[src/rtl/uart_tx_engine.sv]
// rtl/uart_tx_engine.sv - runtime-configurable UART transmitter fed from a latency-1 FIFO
//
// Purpose:
//   Pulls one word per frame from a FIFO (empty/re handshake, din valid the
//   cycle after re). It transmits the word as start bit, N data bits LSB-first,
//   optional parity and one or two stop bits. The divisor, word width, parity and
//   stop count are sampled once per frame in LOAD. A line break (dout=0) can be
//   requested whenever the engine is idle.
//
// Ports:
//   clk            system clock, rising edge
//   rst            asynchronous active-high reset
//   din            FIFO read data, valid the cycle after re
//   empty          FIFO empty flag
//   re             FIFO read enable, one-cycle pulse per frame
//   dout           serial line, idle/mark = 1
//   cfg_divisor    clk cycles per bit, 0 selects CLOCK_FREQUENCY/BAUD_RATE
//   cfg_word_width data bits per frame, clamped to [5, MAX_WORD_WIDTH]
//   cfg_parity     00 none, 01 odd, 10 even, 11 none
//   cfg_stop2      0: one stop bit, 1: two stop bits
//   cfg_break      request line break while idle
//   busy           high whenever the engine is not idle
//   tx_done        one-cycle pulse on the first idle cycle after a frame

module uart_tx_engine #(
  parameter int unsigned CLOCK_FREQUENCY = 32'd100_000_000,
  parameter int unsigned BAUD_RATE       = 32'd115200,
  parameter int unsigned MAX_WORD_WIDTH  = 32'd9,
  parameter int unsigned DIV_WIDTH       = 32'd16
) (
  input  logic                      clk,
  input  logic                      rst,
  input  logic [MAX_WORD_WIDTH-1:0] din,
  input  logic                      empty,
  output logic                      re,
  output logic                      dout,
  input  logic [DIV_WIDTH-1:0]      cfg_divisor,
  input  logic [3:0]                cfg_word_width,
  input  logic [1:0]                cfg_parity,
  input  logic                      cfg_stop2,
  input  logic                      cfg_break,
  output logic                      busy,
  output logic                      tx_done
);

  localparam int unsigned          LP_DEF_DIV_INT = CLOCK_FREQUENCY / BAUD_RATE;
  localparam logic [DIV_WIDTH-1:0] LP_DEFAULT_DIV = LP_DEF_DIV_INT[DIV_WIDTH-1:0];
  localparam logic [DIV_WIDTH-1:0] LP_MIN_DIV     = {{(DIV_WIDTH-2){1'b0}}, 2'b10};
  localparam logic [DIV_WIDTH-1:0] LP_ONE         = {{(DIV_WIDTH-1){1'b0}}, 1'b1};
  localparam logic [3:0]           LP_MAX_N       = MAX_WORD_WIDTH[3:0];
  localparam logic [3:0]           LP_MIN_N       = 4'd5;

  typedef enum logic [2:0] {
    S_IDLE   = 3'd0,
    S_READ   = 3'd1,
    S_LOAD   = 3'd2,
    S_START  = 3'd3,
    S_DATA   = 3'd4,
    S_PARITY = 3'd5,
    S_STOP   = 3'd6,
    S_BREAK  = 3'd7
  } state_t;

  state_t r_state;
  state_t w_next_state;

  // Per-frame latched configuration
  logic [DIV_WIDTH-1:0]      r_div_last;   // D-1, terminal value of the cycle counter
  logic [3:0]                r_n_last;     // N-1, index of the last data bit
  logic                      r_par_en;
  logic                      r_par_bit;
  logic                      r_stop2;

  // Frame progress
  logic [DIV_WIDTH-1:0]      r_cyc;
  logic [3:0]                r_bit_idx;
  logic                      r_stop_idx;
  logic [MAX_WORD_WIDTH-1:0] r_shift;
  logic                      r_tx_done;

  // Effective configuration, only consumed in LOAD
  logic [DIV_WIDTH-1:0]      w_div_sel;
  logic [DIV_WIDTH-1:0]      w_div;
  logic [3:0]                w_n;
  logic                      w_xor;

  logic                      w_bit_end;
  logic                      w_data_end;
  logic                      w_stop_end;

  always_comb begin
    w_div_sel = (cfg_divisor == '0) ? LP_DEFAULT_DIV : cfg_divisor;
    w_div     = (w_div_sel < LP_MIN_DIV) ? LP_MIN_DIV : w_div_sel;

    if (cfg_word_width < LP_MIN_N) begin
      w_n = LP_MIN_N;
    end else if (cfg_word_width > LP_MAX_N) begin
      w_n = LP_MAX_N;
    end else begin
      w_n = cfg_word_width;
    end

    // Only the bits actually transmitted contribute to parity
    w_xor = 1'b0;
    for (int i = 0; i < int'(MAX_WORD_WIDTH); i++) begin
      if (i < int'(w_n)) begin
        w_xor = w_xor ^ din[i];
      end
    end
  end

  assign w_bit_end  = (r_cyc == r_div_last);
  assign w_data_end = w_bit_end && (r_bit_idx == r_n_last);
  assign w_stop_end = w_bit_end && (r_stop_idx == r_stop2);

  // State register
  always_ff @(posedge clk or posedge rst) begin
    if (rst) begin
      r_state <= S_IDLE;
    end else begin
      r_state <= w_next_state;
    end
  end

  // Next-state logic
  always_comb begin
    w_next_state = r_state;
    case (r_state)
      S_IDLE: begin
        if (cfg_break) begin
          w_next_state = S_BREAK;
        end else if (!empty) begin
          w_next_state = S_READ;
        end
      end
      S_READ:   w_next_state = S_LOAD;
      S_LOAD:   w_next_state = S_START;
      S_START:  if (w_bit_end) w_next_state = S_DATA;
      S_DATA:   if (w_data_end) w_next_state = r_par_en ? S_PARITY : S_STOP;
      S_PARITY: if (w_bit_end) w_next_state = S_STOP;
      S_STOP:   if (w_stop_end) w_next_state = S_IDLE;
      S_BREAK:  if (!cfg_break) w_next_state = S_IDLE;
      default:  w_next_state = S_IDLE;
    endcase
  end

  // Outputs decoded from registered state only
  always_comb begin
    re      = (r_state == S_READ);
    busy    = (r_state != S_IDLE);
    tx_done = r_tx_done;
    case (r_state)
      S_START:  dout = 1'b0;
      S_DATA:   dout = r_shift[0];
      S_PARITY: dout = r_par_bit;
      S_BREAK:  dout = 1'b0;
      default:  dout = 1'b1;
    endcase
  end

  // Datapath: config latch, shifter and counters
  always_ff @(posedge clk or posedge rst) begin
    if (rst) begin
      r_div_last <= '0;
      r_n_last   <= '0;
      r_par_en   <= 1'b0;
      r_par_bit  <= 1'b0;
      r_stop2    <= 1'b0;
      r_cyc      <= '0;
      r_bit_idx  <= '0;
      r_stop_idx <= 1'b0;
      r_shift    <= '1;
      r_tx_done  <= 1'b0;
    end else begin
      r_tx_done <= (r_state == S_STOP) && w_stop_end;

      case (r_state)
        S_LOAD: begin
          r_shift    <= din;
          r_div_last <= w_div - LP_ONE;
          r_n_last   <= w_n - 4'd1;
          r_par_en   <= (cfg_parity == 2'b01) || (cfg_parity == 2'b10);
          r_par_bit  <= (cfg_parity == 2'b01) ? ~w_xor : w_xor;
          r_stop2    <= cfg_stop2;
          r_cyc      <= '0;
          r_bit_idx  <= '0;
          r_stop_idx <= 1'b0;
        end
        S_START, S_PARITY: begin
          r_cyc <= w_bit_end ? '0 : r_cyc + LP_ONE;
        end
        S_DATA: begin
          r_cyc <= w_bit_end ? '0 : r_cyc + LP_ONE;
          if (w_bit_end) begin
            r_shift   <= {1'b1, r_shift[MAX_WORD_WIDTH-1:1]};
            r_bit_idx <= r_bit_idx + 4'd1;
          end
        end
        S_STOP: begin
          r_cyc <= w_bit_end ? '0 : r_cyc + LP_ONE;
          if (w_bit_end) begin
            r_stop_idx <= ~r_stop_idx;
          end
        end
        default: begin
          r_cyc <= '0;
        end
      endcase
    end
  end

endmodule

[config.mk]
export PLATFORM = ihp-sg13g2
export DESIGN_NAME = uart_tx_engine
export DESIGN_NICKNAME = d
export VERILOG_FILES = /design/src/rtl/uart_tx_engine.sv
export SDC_FILE = /design/constraint.sdc
export NUM_CORES = 1
export LEC_CHECK = 0
export BUFFER_PORTS_ARGS = -buffer_cell sg13g2_buf_2
export CORE_UTILIZATION = 44
export CTS_CLUSTER_DIAMETER = 100
export DETAILED_ROUTE_END_ITERATION = 16
export MAX_ROUTING_LAYER = Metal4
export SETUP_SLACK_MARGIN = 0.05
export SYNTH_ARGS = -nofsm -noshare
export SYNTH_HDL_FRONTEND = slang
export SYNTH_SLANG_ARGS = --single-unit
[constraint.sdc]
create_clock -name clk -period 2.6 [get_ports clk]
set_clock_uncertainty 0.1 [all_clocks]
set_input_delay 0.13 -clock clk [delete_from_list [all_inputs] [get_ports clk]]
set_output_delay 0.13 -clock clk [all_outputs]
set_load 0.01 [all_outputs]
==> results.py, run 1 <==
metrics = {
    "timing": {
        "holdWs_ps": 27.3,
        "finalHoldViolations": 0,
        "max_freq_mhz": 531,
        "post-route-period-util_pct": 72.4,
        "tightest_slew_ps": 303,
        "relSlewSlack_pct": 87.9,
        "rsz0062_at_grt": "false",
        "layout_setup_ws_ps": 718,
        "drv_fanout": 1,
        "slew_viol_final": 0,
        "finalSetupViolCount": 0,
        "fin_crit_ps": 1880,
        "fin_setup_tns_ps": 0,
    },
    "routing": {
        "wl_um": 10100,
        "vias": 2664,
        "drtPass1Iterations": 4,
        "via_per_inst": 5.72,
        "drtIter0Drc": 119,
        "route.layer.metal2.wl_um": 5640,
        "postRouteAntennaNets": 0,
        "drcViolationCount": 0,
        "dr_wl_metal3_um": 4380,
        "routed-wl-metal4_um": 34,
        "wire_per_inst_um": 21.6,
    },
    "finish": {
        "final_nets": 497,
        "seq_area_mm2": 0.00279,
        "fill_cells": 693,
        "layout_commonest_cell": "dfrbpq_1",
        "multiInputGateArea_mm2": 0.00283,
        "fin_cells": 466,
        "antenna_cells": 0,
        "final_cell_mix": "dfrbpq_1 (57), xnor2_1 (42), nand2_1 (41), o21ai_1 (41)",
        "area_growth_pct": 25.8,
        "drive_above_1_share_pct": 13.5,
        "final_area_mm2": 0.00730,
        "utilization_pct": 56.3,
    },
    "grt": {
        "grt_max_degree": 17,
        "antenna_found_initial": 0,
        "grt_overflow": 0,
        "grt_first_pass_wirelength_um": 16600,
        "grt_usage_pct": 9.04,
        "first_global_vias": 2832,
    },
    "power_and_ir_drop": {
        "comb_power_share_pct": 21.3,
        "p_leak_nw": 405,
        "totalPowerFinal_mw": 3.10,
        "power.switching_mw": 0.722,
        "intPower_mw": 2.38,
        "p_seq_share_pct": 55.5,
        "swShare_pct": 23.3,
        "max-vdd-ir-drop_mv": 3.86,
        "clkPwrFrac_pct": 23.3,
        "power_density_mw_per_mm2": 425,
    },
    "yosys": {
        "yosysSeqAreaShare_pct": 48.1,
        "synth.avg_cell_area_um2": 16.5,
        "synth_area_leaders": "dfrbpq_1 (48%), xnor2_1 (11%), o21ai_1 (6.4%)",
        "ys_seq_elements": 57,
        "synth_top_cell_area_share_pct": 48.1,
        "synth_nets": 387,
        "synth_area_mm2": 0.00580,
        "synthDistinctLibCells": 31,
        "synth_area_leader_cell": "dfrbpq_1",
        "synth_cells": 351,
        "yosysWarnings": 1,
    },
    "die": {
        "die_h_um": 150,
        "rows": 30,
        "io_pins": 40,
        "die_area_mm2": 0.0225,
        "core_mm2": 0.0130,
        "start_util_pct": 44.8,
        "die_w_um": 150,
        "taps": 0,
    },
    "status": {
        "status": "finished, violations left",
        "violations": "max-fanout violations",
    },
    "critical_path": {
        "start_kind": "input port",
        "endpoint_kind": "flip-flop",
        "worstSetupPathType": "input port to flip-flop",
        "cp_slowest_stage_delay_ps": 390,
        "cp_top_family": "simple AND/OR/NAND/NOR gates",
        "cp.required_ps": 2700,
        "crit_chain": "dlygate4sd3_1 -> buf_2 -> nor3_1 -> nor2b_2 -> nand4_1 -> nor3_1 -> xnor2_1 -> dlygate4sd3_1 -> o21ai_1",
        "cp.arrival_ps": 1980,
        "crit_fanout": 5,
        "critPathBufInv": 3,
        "slowest_stage": "dlygate4sd3_1",
    },
    "clocking": {
        "cts_resized": 0,
        "htreeDepth": 4,
        "clk_latency_ps": 330,
        "clk_pin_slew_worst_paths_ps": 30,
        "clock_path_buffers": 2,
        "cts_root_buf": "buf_4",
        "cts.sinks": 57,
        "cts_tree": "built",
        "cts_buffers": 17,
    },
    "placed_design": {
        "hpwl_um": 7560,
        "portBuffers": 39,
        "place_ws_ps": 945,
        "dpl_cell_area_mm2": 0.00623,
        "dp.cells": 403,
        "gp_congestion": 0.610,
    },
    "job": {
        "drv_cap": 0,
    },
    "worst_hold_path": {
        "min_path_type": "input port to flip-flop",
    },
}
-- state kept, by name, indices dropped and copies added, names as in the netlist --
register / count
r_par_bit: 1
r_par_en: 1
r_div_last: 16
r_stop_idx: 1
r_bit_idx: 4
r_shift: 9
r_stop2: 1
tx_done: 1
r_cyc: 16
r_state: 3
r_n_last: 4
-- synthesized netlist by cell type --
| library cell | n |
|---|---|
| a21o_1 | 7 |
| nand2b_1 | 5 |
| nor4_2 | 1 |
| nor4_1 | 3 |
| a221oi_1 | 1 |
| and4_2 | 1 |
| buf_1 | 6 |
| mux2_1 | 7 |
| inv_1 | 12 |
| nor2b_2 | 1 |
| and3_1 | 2 |
| nor2_1 | 30 |
| nor2_2 | 3 |
| a21oi_2 | 1 |
| a22oi_1 | 5 |
| nor3_1 | 14 |
| nand3_1 | 5 |
| a21oi_1 | 8 |
| and2_1 | 9 |
| buf_4 | 1 |
| nand2_1 | 41 |
| dfrbpq_1 | 57 |
| o21ai_1 | 41 |
| buf_2 | 6 |
| nand4_1 | 13 |
| or3_1 | 3 |
| xnor2_1 | 42 |
| xor2_1 | 19 |
| or2_1 | 1 |
| nor2b_1 | 5 |
| nand3b_1 | 1 |
-- routing by layer --
layer   vias up  part of all wire [%]  track usage, %
Metal5        -                     0               -
Metal4        0                  0.34               0
Metal3       17                    44            10.5
Metal2     1185                    56            16.2
Metal1     1462                     -               -
-- cell families after synthesis --
group | after synthesis | synth area share [%]
xor+xnor | 61 | 15.3
buf+inv | 25 | 3.06
compound gates | 63 | 10.6
simple gates | 138 | 20.7
mux | 7 | 2.19
flops | 57 | 48.1
-- cell type report --
cell class	count	area share [%]
Multi-Input combinational cell	269	38.8
Sequential cell	57	38.3
Timing Repair Buffer	104	16.2
Clock buffer	17	5.37
Inverter	12	0.895
Clock inverter	7	0.522
-- path summary, 6_finish.rpt --
path                       cells after the start              to           start  slack (ps)
max in group asynchronous                      6      r_state[2]             rst        1360
hold / removal                                 3   r_div_last[3]  cfg_divisor[3]          30
setup reg to reg                               7       r_cyc[13]        r_cyc[2]         910
setup / recovery                               9  r_div_last[14]  cfg_divisor[5]         720
hold reg to reg                                2      r_shift[0]      r_shift[0]         190
min in group asynchronous                      3   r_div_last[9]             rst         360
-- worst min-delay path, cell delays in order --
cell    delay [ps]
buf_2           70
a21o_1         110
mux2_1          90
-- power groups by stage --
| stage | logic, mW | clock network, mW | registers [mW] |
|---|---|---|---|
| 3_3_place_gp | 0.612 | 0 | 1.73 |
| 5_1_grt | 0.746 | 0.783 | 1.74 |
| 3_5_place_dp | 0.621 | 0 | 1.73 |
| 4_1_cts | 0.658 | 0.738 | 1.72 |
| 2_1_floorplan | 0.497 | 0 | 1.68 |
| 6_report | 0.659 | 0.721 | 1.72 |
-- timing repair --
action,4_1_cts,5_1_grt
hold buffers,39,0
setup buffers,0,0
endpoints found under the hold margin,29,0
(Power assumes the default switching activity.)
==> run 2: changes to the inputs <==
==> constraint.sdc (replaced) <==
create_clock -name clk -period 1.8 [get_ports clk]
set_clock_uncertainty 0.1 [all_clocks]
set_input_delay 0.09 -clock clk [delete_from_list [all_inputs] [get_ports clk]]
set_output_delay 0.09 -clock clk [all_outputs]
set_load 0.01 [all_outputs]
==> run 2 against run 1 <==
Against the previous run: the flow still finishes with violations (max-fanout violations); final area grew 1.3%; critical path depth grew 1; global-route usage grew 0.63 points; core utilization grew 0.76 points; combinational power grew 44%; sequential power grew 44%; total power grew 44%; largest cell class unchanged.
==> results.py, run 2 (same netlist as run 1, synthesis figures left out) <==
metrics = {
    "timing": {
        "tightest_slew_ps": 364,
        "rsz0062_at_grt": "false",
        "layout_setup_ws_ps": 189,
        "post-route-period-util_pct": 89.5,
        "fin_setup_tns_ps": 0,
        "relSlewSlack_pct": 85.5,
        "finalHoldViolations": 0,
        "drv_fanout": 1,
        "finalSetupViolCount": 0,
        "fin_crit_ps": 1610,
        "holdWs_ps": 7.53,
        "max_freq_mhz": 621,
        "slew_viol_final": 0,
    },
    "power_and_ir_drop": {
        "p_seq_share_pct": 55.5,
        "power.switching_mw": 1.04,
        "power_density_mw_per_mm2": 605,
        "clkPwrFrac_pct": 23.4,
        "totalPowerFinal_mw": 4.48,
        "comb_power_share_pct": 21.2,
        "swShare_pct": 23.2,
        "p_leak_nw": 399,
        "max-vdd-ir-drop_mv": 17.6,
        "intPower_mw": 3.44,
    },
    "critical_path": {
        "timing.rr.start": "r_cyc[4]",
        "r2r-end": "r_cyc[13]",
        "cp_slowest_stage_delay_ps": 360,
        "cp.arrival_ps": 1720,
        "endpoint_kind": "flip-flop",
        "rrSetupSlack_ps": 220,
        "slowest_stage": "dlygate4sd3_1",
        "worstSetupPathType": "input port to flip-flop",
        "crit_fanout": 4,
        "crit_chain": "dlygate4sd3_1 -> buf_2 -> or3_1 -> nor2b_2 -> nand4_1 -> buf_2 -> nor4_1 -> nand2b_1 -> dlygate4sd3_1 -> o21ai_1",
        "cp.required_ps": 1910,
        "reg2reg_depth": 6,
        "start_kind": "input port",
    },
    "routing": {
        "postRouteAntennaNets": 0,
        "via_per_inst": 5.70,
        "vias": 2708,
        "drcViolationCount": 0,
        "wl_um": 10500,
        "drtIter0Drc": 135,
        "wire_per_inst_um": 22.2,
        "drtPass1Iterations": 4,
    },
    "status": {
        "violations": "max-fanout violations",
        "status": "finished, violations left",
    },
    "placed_design": {
        "place_ws_ps": 231,
        "hpwl_um": 7720,
        "portBuffers": 39,
        "dpl_cell_area_mm2": 0.00626,
        "gp_congestion": 0.621,
        "dp.cells": 407,
    },
    "finish": {
        "final_cell_mix": "dfrbpq_1 (57), xnor2_1 (42)",
        "layout_commonest_cell": "dfrbpq_1",
        "drive_above_1_share_pct": 13.9,
        "top_regs": "r_cyc (16), r_div_last (16), r_shift (9)",
        "area_growth_pct": 27.5,
        "final_area_mm2": 0.00740,
        "fin_cells": 475,
        "final_nets": 506,
        "utilization_pct": 57.1,
        "antenna_cells": 0,
    },
    "grt": {
        "grt_first_pass_wirelength_um": 17400,
        "grt_max_degree": 17,
        "grt_overflow": 0,
        "antenna_found_initial": 0,
        "first_global_vias": 2887,
        "grt_usage_pct": 9.67,
    },
    "die": {
        "taps": 0,
        "io_pins": 40,
        "rows": 30,
        "die_w_um": 150,
        "die_h_um": 150,
        "core_mm2": 0.0130,
        "die_area_mm2": 0.0225,
        "start_util_pct": 44.8,
    },
    "clocking": {
        "cts_root_buf": "buf_4",
        "clk_latency_ps": 330,
        "clock_path_buffers": 2,
        "clk_pin_slew_worst_paths_ps": 30,
        "cts_buffers": 17,
        "cts.sinks": 57,
        "htreeDepth": 4,
        "cts_tree": "built",
    },
    "worst_hold_path": {
        "hold_path_depth": 4,
        "min_path_type": "input port to flip-flop",
        "hold_start": "cfg_divisor[3]",
        "hold_end": "r_div_last[3]",
    },
    "job": {
        "drv_cap": 0,
    },
}
==> run 2: cell types whose count changed in the layout (fill, tap and decap cells not counted), sizes merged <==
cell / change
dlygate4sd3: +2
buf: +7
==> run 2: power by group through the flow <==
stage	sequential [mW]	clock, mW	combinational, mW
2_1_floorplan	2.43	0	0.718
3_3_place_gp	2.50	0	0.874
3_5_place_dp	2.51	0	0.892
4_1_cts	2.49	1.06	0.947
5_1_grt	2.53	1.13	1.08
6_report	2.48	1.05	0.947
==> run 2: area by class of cell <==
cell class / instances / area [um2]
clock buffers: 17 / 392
clock inverters: 7 / 38.1
fillers: 700 / 5560
inverters: 12 / 65.3
multi-input cells: 269 / 2840
flip-flops and latches: 57 / 2790
repair buffers: 113 / 1270
==> run 2: what timing repair did <==
| item | in CTS | in global routing |
|---|---|---|
| endpoints found under the hold margin | 31 | 0 |
| hold buffers | 41 | 0 |
| setup endpoints to repair | 0 | 3 |
| setup buffers | 0 | 3 |
| gates resized for setup | 0 | 1 |
==> run 2: critical path, delay by kind of cell <==
kind / cells / cell delay [ps]
simple gates: 5 / 640
compound gates: 1 / 50
buf+inv: 4 / 930
==> run 2: per-layer routing <==
metal / up-vias / routed length (um) / global-route usage [%]
Metal1: 1485 / - / -
Metal2: 1194 / 5960 / 18.0
Metal3: 29 / 4490 / 10.7
Metal4: 0 / 79 / 0
Metal5: - / 0 / -
==> run 2: worst max path at each step <==
stage,from,endpoint
after floorplan,rst,r_bit_idx[0]
after global placement,r_cyc[4],r_shift[5]
after detailed placement,r_cyc[0],r_cyc[11]
after CTS,cfg_divisor[0],r_div_last[15]
after global routing,r_cyc[4],r_cyc[15]
final,cfg_divisor[0],r_div_last[15]
==> run 3: changes to the inputs <==
--- a/config.mk
+++ b/config.mk
@@ -5,6 +5,7 @@
 export SDC_FILE = /design/constraint.sdc
 export NUM_CORES = 1
 export LEC_CHECK = 0
+export ABC_AREA = 1
 export BUFFER_PORTS_ARGS = -buffer_cell sg13g2_buf_2
 export CORE_UTILIZATION = 44
 export CTS_CLUSTER_DIAMETER = 100
==> run 3 against run 2 <==
Against the previous run: the flow still finishes with violations (max-fanout violations); final cell count rose by 13%; total power grew 3.0%; maximum frequency down 1.6%; clock-buffer cell count stayed put; synthesized area barely moved; sequential power is 2% lower; worst setup slack got worse by 26 ps; non-clock buffer count rose by 3; largest cell class is now sequential cells; highest routed layer unchanged.
==> results.py, run 3 <==
metrics = {
    "routing": {
        "drcViolationCount": 0,
        "wire_per_inst_um": 20.5,
        "via_per_inst": 5.53,
        "drtIter0Drc": 164,
        "postRouteAntennaNets": 0,
        "drtPass1Iterations": 4,
        "vias": 2962,
        "wl_um": 11000,
    },
    "timing": {
        "finalSetupViolCount": 0,
        "slew_viol_final": 0,
        "relSlewSlack_pct": 90.6,
        "fin_crit_ps": 1640,
        "holdWs_ps": 13.6,
        "fin_setup_tns_ps": 0,
        "finalHoldViolations": 0,
        "post-route-period-util_pct": 91.0,
        "rsz0062_at_grt": "true",
        "max_freq_mhz": 611,
        "layout_setup_ws_ps": 162,
        "drv_fanout": 1,
        "tightest_slew_ps": 237,
    },
    "critical_path": {
        "start_kind": "flip-flop",
        "cp.required_ps": 1900,
        "worstSetupPathType": "flip-flop to flip-flop",
        "cp.arrival_ps": 1740,
        "rrSetupSlack_ps": 160,
        "endpoint_kind": "flip-flop",
        "reg2reg_depth": 8,
        "r2r-end": "r_div_last[1]",
        "crit_fanout": 8,
        "timing.rr.start": "r_state[0]",
    },
    "yosys": {
        "synth_compound_area_share_pct": 11.0,
        "synth_ff_type": "dfrbpq_1",
        "synth_top_cell_area_share_pct": 48.1,
        "synthDistinctLibCells": 24,
        "synth_nets": 443,
        "synth_cells": 407,
        "synth_mux_area_share_pct": 0.625,
        "yosysMostFrequentCell": "nor2_1",
        "yosysSeqAreaShare_pct": 48.1,
        "synth_area_mm2": 0.00580,
        "synth_commonest_cells": "nor2_1 (66), dfrbpq_1 (57), inv_1 (56), nand2_1 (52), o21ai_1 (30)",
        "synthSimpleGateAreaFrac_pct": 26.0,
        "synth_comb_area_leader": "simple AND/OR/NAND/NOR gates",
        "synth.avg_cell_area_um2": 14.3,
        "ys_seq_elements": 57,
        "synth_area_leaders": "dfrbpq_1 (48%), nor2_1 (8.3%), nand2_1 (6.5%)",
        "synth_area_leader_cell": "dfrbpq_1",
        "yosysWarnings": 1,
        "synthXorXnorAreaFrac_pct": 7.50,
    },
    "clocking": {
        "clock_path_buffers": 2,
        "cts_tree": "built",
        "cts_buffers": 17,
        "htreeDepth": 4,
        "clk_latency_ps": 330,
        "clk_pin_slew_worst_paths_ps": 30,
        "cts.sinks": 57,
        "cts_root_buf": "buf_4",
    },
    "power_and_ir_drop": {
        "max-vdd-ir-drop_mv": 8.88,
        "power_density_mw_per_mm2": 621,
        "p_leak_nw": 389,
    },
    "grt": {
        "first_global_vias": 3079,
        "grt_overflow": 0,
        "grt_usage_pct": 9.92,
        "grt_first_pass_wirelength_um": 18100,
        "grt_max_degree": 17,
        "antenna_found_initial": 0,
    },
    "worst_hold_path": {
        "hold_end": "r_n_last[1]",
        "min_path_type": "input port to flip-flop",
        "hold_path_depth": 6,
        "hold_start": "cfg_word_width[1]",
    },
    "die": {
        "io_pins": 40,
        "taps": 0,
        "rows": 30,
        "die_h_um": 150,
        "core_mm2": 0.0130,
        "die_area_mm2": 0.0225,
        "die_w_um": 150,
        "start_util_pct": 44.8,
    },
    "placed_design": {
        "gp_congestion": 0.655,
        "portBuffers": 39,
        "dp.cells": 467,
        "hpwl_um": 8130,
        "dpl_cell_area_mm2": 0.00631,
        "place_ws_ps": 138,
    },
    "finish": {
        "layout_commonest_cell": "nor2_1",
        "drive_above_1_share_pct": 13.2,
        "final_cell_mix": "nor2_1 (66), inv_1 (63), dfrbpq_1 (57), nand2_1 (51), buf_2 (42)",
        "top_regs": "r_cyc (16), r_div_last (16), r_shift (9)",
        "final_nets": 567,
        "fill_cells": 722,
        "area_growth_pct": 28.0,
        "fin_cells": 536,
        "final_area_mm2": 0.00743,
        "antenna_cells": 0,
    },
    "status": {
        "violations": "max-fanout violations",
        "status": "finished, violations left",
    },
    "job": {
        "drv_cap": 0,
    },
}
[run 3: changes by cell type after synthesis, sizes merged, moves of 11 or more]
| cell | previous run | this run |
|---|---|---|
| a21oi | 9 | 27 |
| inv | 12 | 56 |
| nand2 | 41 | 56 |
| nor2 | 33 | 66 |
| o21ai | 41 | 30 |
| xnor2 | 42 | 21 |
[run 3: cells by family after synthesis]
kind of cell | Yosys count
AO/OA/AOI/OAI | 68
XOR/XNOR | 30
buffers and inverters | 67
flip-flops | 57
multiplexers | 2
AND/OR/NAND/NOR | 183
[run 3: layout make-up]
type                       count  area, um2  area share [%]
sequential                    57       2790            37.6
multi-input combinational    283       2650            35.7
timing repair buffer         116       1250            16.9
clock buffer                  17        392            5.27
inverter                      56        305            4.10
clock inverter                 7       38.1           0.513
[run 3: timing repair]
action	in CTS	in global routing
setup buffers	0	8
gates resized for setup	0	5
endpoints found under the setup margin	0	17
hold buffers	37	0
endpoints found under the hold margin	35	0
[run 3: power breakdown]
group / switching [mW] / total (mW) / internal, mW
clock network: 0.374 / 1.05 / 0.680
logic: 0.620 / 1.12 / 0.504
registers: 0.183 / 2.43 / 2.25
total: 1.18 / 4.61 / 3.43
[run 3: worst max-delay path: stages (launching register included)]
cell,delay [ps]
dfrbpq_1,220
nor2_1,120
nand2_2,120
buf_2,150
buf_1,120
nor2b_1,120
nand3_1,100
dlygate4sd3_1,400
nand3_1,60
[run 3: routing by layer]
metal / track usage [%] / wire [um]
Metal2: 18.2 / 6030
Metal3: 11.2 / 4730
Metal4: 0 / 218
Metal5: - / 0
[run 3: metrics by stage]
step | total power [mW] | utilization [%]
global route | 4.88 | 57.4
CTS | 4.59 | 56.7
finish | 4.61 | 57.4
detailed placement | 3.46 | 48.7
floorplan | 3.13 | -
global placement | 3.44 | 48.7
[run 3: worst max-delay path by stage]
| stage | from | depth (start not counted) | slack, ps | endpoint |
|---|---|---|---|---|
| 4_1_cts | r_state[0] | 8 | 90 | r_div_last[1] |
| 3_3_place_gp | r_cyc[10] | 10 | 210 | r_shift[2] |
| 6_report | r_state[0] | 8 | 160 | r_div_last[1] |
| 2_1_floorplan | r_cyc[0] | 9 | 380 | r_cyc[15] |
| 3_5_place_dp | r_cyc[10] | 10 | 140 | r_shift[5] |
| 5_1_grt | r_state[2] | 8 | 20 | r_div_last[1] |
